<file path="src/rtl/projectile_pool_pkg.sv">
`default_nettype none
`timescale 1ns/1ps
// ============================================================================
// Module : projectile_pkg
// Brief  : Shared types and default widths for the projectile pool.
// Rev    : 1.0
// ============================================================================
package projectile_pkg;

    localparam int DEF_MAX_PROJ = 16;
    localparam int DEF_X_W      = 12;
    localparam int DEF_Y_W      = 11;
    localparam int DEF_SPEED    = 4;
    localparam int DEF_PROJ_W   = 2;
    localparam int DEF_PROJ_H   = 6;
    localparam int DEF_COOLDOWN = 8;

    typedef struct packed {
        logic               valid;
        logic [DEF_X_W-1:0] x;
        logic [DEF_Y_W-1:0] y;
    } proj_slot_t;

    typedef enum logic [1:0] {
        IDLE  = 2'd0,
        SPAWN = 2'd1,
        MOVE  = 2'd2
    } proj_state_e;

endpackage
`default_nettype wire

</file>
<file path="src/rtl/projectile_pool_if.sv">
`default_nettype none
`timescale 1ns/1ps
// ============================================================================
// Module : projectile_pool_if
// Brief  : Fire/frame/pixel bundle of the projectile pool; kill lines exist
//          only when PROJECTILE_KILL_EN is defined.
// Rev    : 1.0
// ============================================================================
interface projectile_pool_if
    import projectile_pkg::*;
#(
    parameter int MAX_PROJ = DEF_MAX_PROJ,
    parameter int X_W      = DEF_X_W,
    parameter int Y_W      = DEF_Y_W
);
    localparam int SLOT_W = $clog2(MAX_PROJ);

    logic              fire_n;
    logic [X_W-1:0]    spawn_x;
    logic [Y_W-1:0]    spawn_y;
    logic              frame_tick;
    logic [X_W-1:0]    display_col;
    logic [Y_W-1:0]    display_row;
    logic              pixel_hit;
    logic [SLOT_W-1:0] pixel_slot;
    logic              busy;
    logic [SLOT_W:0]   live_count;
    logic              overflow;
`ifdef PROJECTILE_KILL_EN
    logic              kill;
    logic [SLOT_W-1:0] kill_slot;

    modport master (
        output fire_n, spawn_x, spawn_y, frame_tick, display_col, display_row,
               kill, kill_slot,
        input  pixel_hit, pixel_slot, busy, live_count, overflow
    );
    modport slave (
        input  fire_n, spawn_x, spawn_y, frame_tick, display_col, display_row,
               kill, kill_slot,
        output pixel_hit, pixel_slot, busy, live_count, overflow
    );
`else
    modport master (
        output fire_n, spawn_x, spawn_y, frame_tick, display_col, display_row,
        input  pixel_hit, pixel_slot, busy, live_count, overflow
    );
    modport slave (
        input  fire_n, spawn_x, spawn_y, frame_tick, display_col, display_row,
        output pixel_hit, pixel_slot, busy, live_count, overflow
    );
`endif

endinterface
`default_nettype wire

</file>
<file path="src/rtl/projectile_pool_first_free.sv">
`default_nettype none
`timescale 1ns/1ps
// ============================================================================
// Module : proj_first_free
// Brief  : Lowest-index-wins priority encoder over an N-bit request vector.
// Rev    : 1.0
// ============================================================================
module proj_first_free #(
    parameter  int N  = 16,
    localparam int IW = $clog2(N)
) (
    input  logic [N-1:0]  vec_i,
    output logic          found_o,
    output logic [IW-1:0] index_o
);

    always_comb begin
        found_o = 1'b0;
        index_o = '0;
        for (int i = N - 1; i >= 0; i--) begin
            if (vec_i[i]) begin
                found_o = 1'b1;
                index_o = IW'(i);
            end
        end
    end

endmodule
`default_nettype wire

</file>
<file path="src/rtl/projectile_pool.sv">
`default_nettype none
`timescale 1ns/1ps
// ============================================================================
// Module : projectile_pool
// Brief  : Slot-based projectile manager: spawn on fire, per-frame move, pixel
//          hit test. Optional macro PROJECTILE_KILL_EN adds slot kill input.
// Rev    : 1.0
// ============================================================================
module projectile_pool
    import projectile_pkg::*;
#(
    parameter int MAX_PROJ = DEF_MAX_PROJ,
    parameter int X_W      = DEF_X_W,
    parameter int Y_W      = DEF_Y_W,
    parameter int SPEED    = DEF_SPEED,
    parameter int PROJ_W   = DEF_PROJ_W,
    parameter int PROJ_H   = DEF_PROJ_H,
    parameter int COOLDOWN = DEF_COOLDOWN
) (
    input  wire                 clock,
    input  wire                 reset,
    projectile_pool_if.slave    bus
);

    localparam int SLOT_W = $clog2(MAX_PROJ);
    localparam int CD_W   = $clog2(COOLDOWN + 2);

    typedef struct packed {
        logic           valid;
        logic [X_W-1:0] x;
        logic [Y_W-1:0] y;
    } slot_t;

    proj_state_e       state_q, state_d;
    logic [SLOT_W-1:0] idx_q, idx_d;
    slot_t             slots_q [MAX_PROJ];
    slot_t             slots_d [MAX_PROJ];
    logic              fire_prev_q;
    logic              fire_pend_q, fire_pend_d;
    logic [X_W-1:0]    pend_x_q, pend_x_d;
    logic [Y_W-1:0]    pend_y_q, pend_y_d;
    logic [CD_W-1:0]   cd_q, cd_d;
    logic [SLOT_W:0]   live_q, live_d;
    logic              hit_q;
    logic [SLOT_W-1:0] hit_slot_q;

    logic [MAX_PROJ-1:0] free_vec, cover_vec;
    logic                free_found, cover_found;
    logic [SLOT_W-1:0]   free_idx, cover_idx;
    logic                fire_edge, spawning;

    assign fire_edge = fire_prev_q & ~bus.fire_n;
    assign spawning  = (state_q == SPAWN) && fire_pend_q && free_found;

    // One spare bit on each bound so a box touching the screen edge cannot wrap
    generate
        for (genvar gi = 0; gi < MAX_PROJ; gi++) begin : g_slot
            assign free_vec[gi]  = ~slots_q[gi].valid;
            assign cover_vec[gi] = slots_q[gi].valid
                && ({1'b0, bus.display_col} >= {1'b0, slots_q[gi].x})
                && ({1'b0, bus.display_col} <  ({1'b0, slots_q[gi].x} + (X_W+1)'(PROJ_W)))
                && ({1'b0, bus.display_row} >= {1'b0, slots_q[gi].y})
                && ({1'b0, bus.display_row} <  ({1'b0, slots_q[gi].y} + (Y_W+1)'(PROJ_H)));
        end
    endgenerate

    proj_first_free #(.N(MAX_PROJ)) u_free (
        .vec_i   (free_vec),
        .found_o (free_found),
        .index_o (free_idx)
    );

    proj_first_free #(.N(MAX_PROJ)) u_cover (
        .vec_i   (cover_vec),
        .found_o (cover_found),
        .index_o (cover_idx)
    );

    always_comb begin
        state_d     = state_q;
        idx_d       = idx_q;
        slots_d     = slots_q;
        fire_pend_d = fire_pend_q;
        pend_x_d    = pend_x_q;
        pend_y_d    = pend_y_q;
        cd_d        = cd_q;

        if (bus.frame_tick && (cd_q != '0)) begin
            cd_d = cd_q - CD_W'(1);
        end
`ifdef PROJECTILE_KILL_EN
        // Applied first: a same-cycle spawn overwrites it, a same-cycle move sees it
        if (bus.kill && (int'(bus.kill_slot) < MAX_PROJ)) begin
            slots_d[bus.kill_slot].valid = 1'b0;
        end
`endif
        case (state_q)
            IDLE: begin
                if (bus.frame_tick) begin
                    state_d = SPAWN;
                end
            end
            SPAWN: begin
                if (spawning) begin
                    slots_d[free_idx] = '{valid: 1'b1, x: pend_x_q, y: pend_y_q};
                    cd_d              = CD_W'(COOLDOWN);
                end
                fire_pend_d = 1'b0;
                idx_d       = '0;
                state_d     = MOVE;
            end
            MOVE: begin
                if (slots_d[idx_q].valid) begin
                    if (slots_q[idx_q].y < Y_W'(SPEED)) begin
                        slots_d[idx_q].valid = 1'b0;
                    end else begin
                        slots_d[idx_q].y = slots_q[idx_q].y - Y_W'(SPEED);
                    end
                end
                idx_d = idx_q + SLOT_W'(1);
                if (idx_q == SLOT_W'(MAX_PROJ - 1)) begin
                    state_d = IDLE;
                end
            end
            default: state_d = IDLE;
        endcase

        // Evaluated after the SPAWN clear so a press landing in SPAWN is kept
        if (fire_edge && (cd_q == '0) && !(spawning && (COOLDOWN != 0))) begin
            fire_pend_d = 1'b1;
            pend_x_d    = bus.spawn_x;
            pend_y_d    = bus.spawn_y;
        end
    end

    always_comb begin
        live_d = '0;
        for (int i = 0; i < MAX_PROJ; i++) begin
            live_d = live_d + {{SLOT_W{1'b0}}, slots_q[i].valid};
        end
    end

    always_ff @(posedge clock or negedge reset) begin
        if (!reset) begin
            state_q     <= IDLE;
            idx_q       <= '0;
            fire_prev_q <= 1'b1;
            fire_pend_q <= 1'b0;
            pend_x_q    <= '0;
            pend_y_q    <= '0;
            cd_q        <= '0;
            live_q      <= '0;
            hit_q       <= 1'b0;
            hit_slot_q  <= '0;
            for (int i = 0; i < MAX_PROJ; i++) begin
                slots_q[i] <= '0;
            end
        end else begin
            state_q     <= state_d;
            idx_q       <= idx_d;
            fire_prev_q <= bus.fire_n;
            fire_pend_q <= fire_pend_d;
            pend_x_q    <= pend_x_d;
            pend_y_q    <= pend_y_d;
            cd_q        <= cd_d;
            live_q      <= live_d;
            hit_q       <= cover_found;
            hit_slot_q  <= cover_idx;
            for (int i = 0; i < MAX_PROJ; i++) begin
                slots_q[i] <= slots_d[i];
            end
        end
    end

    assign bus.pixel_hit  = hit_q;
    assign bus.pixel_slot = hit_slot_q;
    assign bus.busy       = (state_q != IDLE);
    assign bus.live_count = live_q;
    assign bus.overflow   = (state_q == SPAWN) && fire_pend_q && !free_found;

endmodule
`default_nettype wire

</file>
<file path="src/flat_wrapper.sv">
// flat-port wrapper written by rule: the top's interface ports become plain ports
module projectile_pool_flat import projectile_pkg::*;
#(
    parameter int MAX_PROJ = DEF_MAX_PROJ,
    parameter int X_W      = DEF_X_W,
    parameter int Y_W      = DEF_Y_W,
    parameter int SPEED    = DEF_SPEED,
    parameter int PROJ_W   = DEF_PROJ_W,
    parameter int PROJ_H   = DEF_PROJ_H,
    parameter int COOLDOWN = DEF_COOLDOWN
)
  (clock, reset, bus_fire_n, bus_spawn_x, bus_spawn_y, bus_frame_tick, bus_display_col, bus_display_row, bus_pixel_hit, bus_pixel_slot, bus_busy, bus_live_count, bus_overflow);
  projectile_pool_if #(.MAX_PROJ(MAX_PROJ), .X_W(X_W), .Y_W(Y_W)) bus_i ();
  input  wire clock;
  input  wire reset;
  input wire logic [$bits(bus_i.fire_n)-1:0] bus_fire_n;
  input wire logic [$bits(bus_i.spawn_x)-1:0] bus_spawn_x;
  input wire logic [$bits(bus_i.spawn_y)-1:0] bus_spawn_y;
  input wire logic [$bits(bus_i.frame_tick)-1:0] bus_frame_tick;
  input wire logic [$bits(bus_i.display_col)-1:0] bus_display_col;
  input wire logic [$bits(bus_i.display_row)-1:0] bus_display_row;
  output wire logic [$bits(bus_i.pixel_hit)-1:0] bus_pixel_hit;
  output wire logic [$bits(bus_i.pixel_slot)-1:0] bus_pixel_slot;
  output wire logic [$bits(bus_i.busy)-1:0] bus_busy;
  output wire logic [$bits(bus_i.live_count)-1:0] bus_live_count;
  output wire logic [$bits(bus_i.overflow)-1:0] bus_overflow;
  assign bus_i.fire_n = bus_fire_n;
  assign bus_i.spawn_x = bus_spawn_x;
  assign bus_i.spawn_y = bus_spawn_y;
  assign bus_i.frame_tick = bus_frame_tick;
  assign bus_i.display_col = bus_display_col;
  assign bus_i.display_row = bus_display_row;
  assign bus_pixel_hit = bus_i.pixel_hit;
  assign bus_pixel_slot = bus_i.pixel_slot;
  assign bus_busy = bus_i.busy;
  assign bus_live_count = bus_i.live_count;
  assign bus_overflow = bus_i.overflow;
  projectile_pool #(.MAX_PROJ(MAX_PROJ), .X_W(X_W), .Y_W(Y_W), .SPEED(SPEED), .PROJ_W(PROJ_W), .PROJ_H(PROJ_H), .COOLDOWN(COOLDOWN)) u_core (.clock(clock), .reset(reset), .bus(bus_i));
endmodule
</file>
<file path="config.mk">
export PLATFORM = ihp-sg13g2
export DESIGN_NAME = projectile_pool_flat
export DESIGN_NICKNAME = d
export VERILOG_FILES = /design/src/rtl/projectile_pool_pkg.sv /design/src/rtl/projectile_pool_if.sv /design/src/rtl/projectile_pool_first_free.sv /design/src/rtl/projectile_pool.sv /design/src/flat_wrapper.sv
export SDC_FILE = /design/constraint.sdc
export NUM_CORES = 2
export LEC_CHECK = 0
export BUFFER_PORTS_ARGS = -buffer_cell sg13g2_buf_2
export CORE_ASPECT_RATIO = 0.8
export CORE_MARGIN = 22
export CORE_UTILIZATION = 65
export DETAILED_ROUTE_END_ITERATION = 16
export PLACE_DENSITY = 0.93
export SYNTH_ARGS = -nofsm -noshare
export SYNTH_HDL_FRONTEND = slang
export SYNTH_HIERARCHICAL = 1
export SYNTH_SLANG_ARGS = --single-unit
</file>
<file path="constraint.sdc">
create_clock -name clock -period 3.2 [get_ports clock]
set_input_delay 0.16 -clock clock [delete_from_list [all_inputs] [get_ports clock]]
set_output_delay 0.16 -clock clock [all_outputs]
set_load 0.005 [all_outputs]
</file>
# == Yosys cells after proc, flatten, opt, wreduce, memory -nomap -nowiden ==
# Index checks and enable logic that the tools add are counted.
# totals
reg_bits,429
in_bits,50
# classes
addsub,50
order_cmp,69
eq_ne,7
n_mux,89
n_bitwise,4
n_reduce_logical,82
# op_table
op,n
$bwmux 384,3
$mux 384,3
$pmux 384 s2,1
$demux 24 s4,3
$add 12x2->13 const B,16
$lt 12x13->1,16
$add 11x3->12 const B,16
$ge 12x12->1,16
$lt 11x12->1,16
$ge 11x11->1,16
$mux 4,35
$bmux 24 s4,1
$mux 24,4
$logic_and 1x1->1,72
$add 5x1->5,14
$mux 1,34
$lt 11x3->1 const B,1
$mux 11,1
$sub 11x3->11 const B,1
$ge 5x5->1 const B,2
$lt 5x1->1 const B,2
$not 4->5,2
$pmux 4 s2,1
$ne 2x1->1 const B,3
other kinds (18),22

# == Logic depth before layout (Yosys ltp) ==
# depth
word_depth,24
ltp_mapped,22

# == Modules after synthesis ==
# The synthesis kept the hierarchy.
# by_module_without_submodules
mod,n_inst,cells_each,area_each_um2,seq_area_each_um2
projectile_pool,1,5499,69832.7,21016.2
proj_first_free,2,35,342.9,0.0

# == Worst setup path before layout ==
# No wires, ideal clock.
# synth_path
path_type,input to register
from,input bus_display_col[0]
to,register u_core.hit_slot_q[1] (netlist: u_core/bus.pixel_slot[1])
setup_ps,124
arrival_ps,2261
required_time_ps,3076
path_slack_ps,815
stages,21
n_path_buf,4
path_cell_list,buf_4 nand2b_1 buf_1 o21ai_1 a21oi_1 or2_1 buf_1 o21ai_1 a21o_1 and4_1 buf_1 a21oi_1 nor4_1 o21ai_1 a21oi_1 nor2_1 nor4_1 nor2_1 o21ai_1 nand3b_1 a21oi_1
# synth_via
word_cells_on_any_way,112
classes_between,order compare: 32; mux: 16; reduce/logical: 64
# synth_lines
element,line,source
from (decl),flat_wrapper.sv:20,input wire logic [$bits(bus_i.display_col)-1:0] bus_display_col;
$ge 12x12->1,projectile_pool.sv:60,"&& ({1'b0, bus.display_col} >= {1'b0, slots_q[gi].x})"
$logic_and 1x1->1,projectile_pool.sv:60,
$logic_and 1x1->1 (*),projectile_pool.sv:61,"&& ({1'b0, bus.display_col} < ({1'b0, slots_q[gi].x} + (X_W+1)'(PROJ_W)))"
$logic_and 1x1->1 (*),projectile_pool.sv:62,"&& ({1'b0, bus.display_row} >= {1'b0, slots_q[gi].y})"
$logic_and 1x1->1 (*),projectile_pool.sv:63,"&& ({1'b0, bus.display_row} < ({1'b0, slots_q[gi].y} + (Y_W+1)'(PROJ_H)));"
net u_core.cover_vec[2],projectile_pool.sv:47,"logic [MAX_PROJ-1:0] free_vec, cover_vec;"
$mux 4 (*) (3 in series),projectile_pool_first_free.sv:21,if (vec_i[i]) begin
net u_core.cover_idx[1],projectile_pool.sv:49,"logic [SLOT_W-1:0] free_idx, cover_idx;"
to (signal assigned),projectile_pool.sv:168,hit_slot_q <= cover_idx;
to (decl),projectile_pool.sv:45,logic [SLOT_W-1:0] hit_slot_q;
# Mark *: on every way through the listed nets, which the timed path passes. The rest lies on a longest branch.
# A chain may end at the register's enable or synchronous reset.

# == Worst setup path in the final report ==
# layout_path
from,register u_core/slots_q[359] (netlist name)
to,register u_core/slots_q[62] (netlist name)
# layout_via
elab_chain_cells,10
word_cells_on_any_way,20
classes_between,order compare: 2; eq/ne: 2; mux: 12; bitwise: 1; reduce/logical: 3
# layout_rtl
element,line,source
from (decl),projectile_pool.sv:36,slot_t slots_q [MAX_PROJ];
"from (signal, indexed assignment)",projectile_pool.sv:170,slots_q[i] <= slots_d[i];
$mux 4 (*) (2 in series),projectile_pool_first_free.sv:21,
net u_core.free_idx[3],projectile_pool.sv:49,
$not 4->5 (implied by the code) (*),projectile_pool.sv:105,"slots_d[free_idx] = '{valid: 1'b1, x: pend_x_q, y: pend_y_q};"
$ge 5x5->1 (implied by the code) or $lt 5x1->1 (tied branches),projectile_pool.sv:105,
$logic_and 1x1->1 (implied by the code),projectile_pool.sv:105,
$mux 24 (implied by the code),projectile_pool.sv:105,
$demux 24 s4 (*),projectile_pool.sv:105,
$bwmux 384 (*),projectile_pool.sv:105,
$mux 384 (*),projectile_pool.sv:104,if (spawning) begin
$pmux 384 s2 (*),projectile_pool.sv:97,case (state_q)
# Mark *: on every way through the listed nets, which the timed path passes. The rest lies on a longest branch. The select of a mux whose other input is x is not followed.

==> results.txt <==
* Final count of pins violating max slew: 0
- After synthesis, the netlist uses 39 different library cells.
- Yosys warns: 6
- Quantity of I/O buffers inserted on ports: 61
- Reg power frac: 0.420
- CTS buffer count: 63
- The analysis attributes to cell leakage a power of 2650 nW.
- Combinational cell fraction of total power: 0.381
- In this run the most critical hold path is launched from bus_spawn_x[1].
* Share of final-layout standard cells stronger than drive strength 1: 0.0401
* Top post-synthesis cells by area: sg13g2_dfrbpq_1, sg13g2_o21ai_1, sg13g2_buf_1, sg13g2_nand2_1, sg13g2_a21oi_1
* Crit path cell chain: inv_1 > nor4_2 > nand2_1 > nor2b_1 > nand3_1 > nor2_1 > nor2b_1 > buf_1 > mux2_1
- Largest incremental delay on the critical path: 0.53 ns
- Final number of setup-violating endpoints: 0
- The share of synthesized area in the top cell type comes to 0.298.
* Start point of the critical path: u_core/slots_q[359]
- For the pin with the worst max-slew slack, the measured transition is 0.584 ns.
* Worst VDD drop: 11.3 mV
* Total standard cell area after synthesis: 70500 um2
- Worst slew margin relative to its limit: 0.767
* Sum of net half-perimeters after detailed placement: 139000 um
- Final net count: 5507
- The detailed router finished its first iteration with 4474 violations.
- CP endpoint kind: register
- Result of the run: finished, final reports clean
- The clock passes through at most 3 buffers.
* Average instance area after synthesis: 12.7 um2
* Initial standard-cell utilization of the core: 0.658
- Fill cell instance count of the final layout: 5104
- Total DRC errors in the routed layout: 0
- Initial antenna violation count: 0
- Average routed wire per standard cell: 32.4 um
- Setup repair after global routing left no endpoint under its margin.
- Net Sw Frac: 0.355
- Summed over all layers, the routed wires come to 177000 um.
* Required time at the worst-slack endpoint: 3.38 ns
- Post-placement cell area: 68300 um2
- Overflow left after global routing: 0
* Synth Register Bits: 429
* Total nets after synthesis: 5619
- From synthesis to final layout, the design area changed by 1.48%.
- Summed over all instances, the cell type with the most area after synthesis is sg13g2_dfrbpq_1.
- Max-cap violations in this run came to 0.
* RR Startpoint: u_core/slots_q[359]
- The number of gates resized after CTS was 0.
- Clock root buffer: sg13g2_buf_16
- CP Launch Type: register
- Register area share after synthesis: 0.298
* Number of placed I/O pins: 62
- Max Fclk: 322 MHz
* Insertion delay of the later-clocked pin in the worst-skew pair: 0.30 ns
- The count of endpoints failing hold in the final timing report is 0.
* Htree depth: 3
- Global-route wire length before repair: 266000 um
- The clock arrives with 0.0127 ns of skew.
- After routing the design area is 71600 um2.
- Std cell rows: 77
- The first detailed-routing pass ran for 5 iterations.
- Clock group share of total power: 0.199
* Post-layout min period: 3.10 ns
* Reg-to-reg setup timing slack: 0.1 ns
- Inserted tap cell count: 0
- Vias in the first global route: 37500
* Overall via count from detail_route: 41800
- The tightest min-delay check is of the in2reg type.
- Diode count: 0
* Internal power contribution: 0.0151 W
- The tree built by TritonCTS fans out to 429 sinks.
- In this run the standard cell core region covers 107000 um2.
* Cell occurring most often along the worst timing path: sg13g2_nor2b_1
* Most instantiated flip-flop cell in the synthesis netlist: sg13g2_dfrbpq_1
* Clock tree from TritonCTS: built
* Final sum of negative setup slack: 0 ns
- STA puts the critical path data arrival time at 3.28 ns.
- The cell count after synthesis came out at 5569.
* Pins over their fanout limit: 0
* Total track usage: 0.157
* Pwr/cell area: 327 nW/um2
- Pin count of the biggest net entering global routing: 9
* Final weighted congestion of routability-driven global placement: 0.612
- The die covers 140000 um2.
- Of the available clock period, the critical path in the final layout requires 0.970.
* Net switching power: 0.00832 W
- ANT nets after route: 0
- Via/cell ratio: 7.66
- Highest fanout seen on the critical path: 8
- Worst Setup Path Type: reg2reg
- After clock tree synthesis, the clock-pin slew on the worst setup and hold paths is 0.03 ns.
- Die extent in y: 339 um
- For this design, the slowest cell found on the critical path is sg13g2_nor2b_1.
- From left edge to right edge, the die measures 412 um.
==> power groups by stage <==
stage          sequential (W)  combinational, W  clock, W
2_1_floorplan         0.00900           0.00717         0
3_3_place_gp          0.00978           0.00808         0
3_5_place_dp          0.00984           0.00840         0
4_1_cts               0.00980           0.00853   0.00461
5_1_grt               0.00993           0.00939   0.00481
6_report              0.00985           0.00892   0.00465
==> cell usage in the layout, fill, tap and decap left out, types with 106 or more instances in the layout <==
cell             instances
sg13g2_nor3_1          144
sg13g2_inv_1           282
sg13g2_nand2b_1        133
sg13g2_a21oi_1         424
sg13g2_xnor2_1         123
sg13g2_o21ai_1         841
sg13g2_nor2_1          485
sg13g2_buf_1           527
sg13g2_mux2_1          140
sg13g2_a221oi_1        178
sg13g2_nand3_1         123
sg13g2_nand2_1         581
sg13g2_dfrbpq_1        429
sg13g2_buf_2           106
sg13g2_a22oi_1         237
==> area by class of cell <==
class | instances | area, um2 | share of cell area
Sequential cell | 429 | 21000 | 0.294
Inverter | 283 | 1540 | 0.0215
Clock buffer | 66 | 2970 | 0.0415
Multi-Input combinational cell | 4019 | 40800 | 0.569
Timing Repair Buffer | 661 | 5280 | 0.0738
==> cells in the mapped netlist, types with 16 or more instances <==
| master | n |
|---|---|
| sg13g2_o21ai_1 | 841 |
| sg13g2_buf_1 | 625 |
| sg13g2_nand2_1 | 581 |
| sg13g2_nor2_1 | 485 |
| sg13g2_dfrbpq_1 | 429 |
| sg13g2_a21oi_1 | 424 |
| sg13g2_inv_1 | 282 |
| sg13g2_a22oi_1 | 237 |
| sg13g2_a221oi_1 | 178 |
| sg13g2_buf_2 | 146 |
| sg13g2_nor3_1 | 144 |
| sg13g2_mux2_1 | 140 |
| sg13g2_nand2b_1 | 133 |
| sg13g2_nand3_1 | 123 |
| sg13g2_xnor2_1 | 123 |
| sg13g2_nor2b_1 | 99 |
| sg13g2_and2_1 | 77 |
| sg13g2_or2_1 | 64 |
| sg13g2_a21o_1 | 62 |
| sg13g2_mux4_1 | 60 |
| sg13g2_nor4_1 | 54 |
| sg13g2_xor2_1 | 48 |
| sg13g2_buf_8 | 35 |
| sg13g2_nand4_1 | 34 |
| sg13g2_buf_4 | 30 |
| sg13g2_and3_1 | 27 |
| sg13g2_nand3b_1 | 20 |
| sg13g2_or3_1 | 16 |
==> worst max-delay path: cells and delay by family (launching register included) <==
kind / cells / cell delay (ns)
AND/OR/NAND/NOR: 6 / 1.86
multiplexers: 1 / 0.20
flip-flops: 1 / 0.35
buffers and inverters: 2 / 0.57
==> routing by layer <==
metal   global-route usage  wire (um)
Metal5             0.00792       3870
Metal3               0.261      80300
Metal4              0.0117      19200
Metal2               0.354      73200
==> timing repair <==
action	in CTS	in global routing
setup buffers	0	4
hold buffers	10	4
endpoints found under the hold margin	10	4
setup endpoints to repair	0	5
==> cell families (layout without fill, tap and decap cells) <==
logic type | Yosys count | after routing | synth area share
compound gates | 1746 | 1746 | 0.248
simple gates | 1902 | 1902 | 0.226
mux | 200 | 200 | 0.0684
buf+inv | 1121 | 1010 | 0.124
flops | 429 | 429 | 0.298
xor+xnor | 171 | 171 | 0.0352
==> state kept, by name, indices dropped and copies added, names as in the netlist <==
signal and flops:
u_core/idx_q 4, u_core/bus.live_count 5, u_core/state_q 2, u_core/fire_pend_q 1, u_core/cd_q 4, u_core/bus.pixel_hit 1, u_core/pend_y_q 11, u_core/bus.pixel_slot 4
u_core/pend_x_q 12, u_core/fire_prev_q 1, u_core/slots_q 384
==> path summary, 6_finish.rpt <==
kind / end / depth (start not counted)
setup / recovery: u_core/slots_q[62] / 9
hold / removal: u_core/pend_x_q[1] / 2
setup reg to reg: u_core/slots_q[62] / 9
hold reg to reg: u_core/slots_q[145] / 2
max in group asynchronous: u_core/slots_q[377] / 6
min in group asynchronous: u_core/slots_q[261] / 2
==> metrics by stage <==
step                power (W)  cells  hold WS [ns]  setup slack, ns   util
finish                 0.0234   5458        0.0584           0.0960  0.668
global route           0.0241   5458      0.000996           0.0469  0.668
CTS                    0.0229   5450      0.000135            0.214  0.667
detailed placement     0.0182   5374         0.280           0.0941  0.638
global placement       0.0179   5374         0.269            0.244  0.638
floorplan              0.0162   5569         0.211            0.815      -
Note: power is estimated with default switching activity, not from simulation.
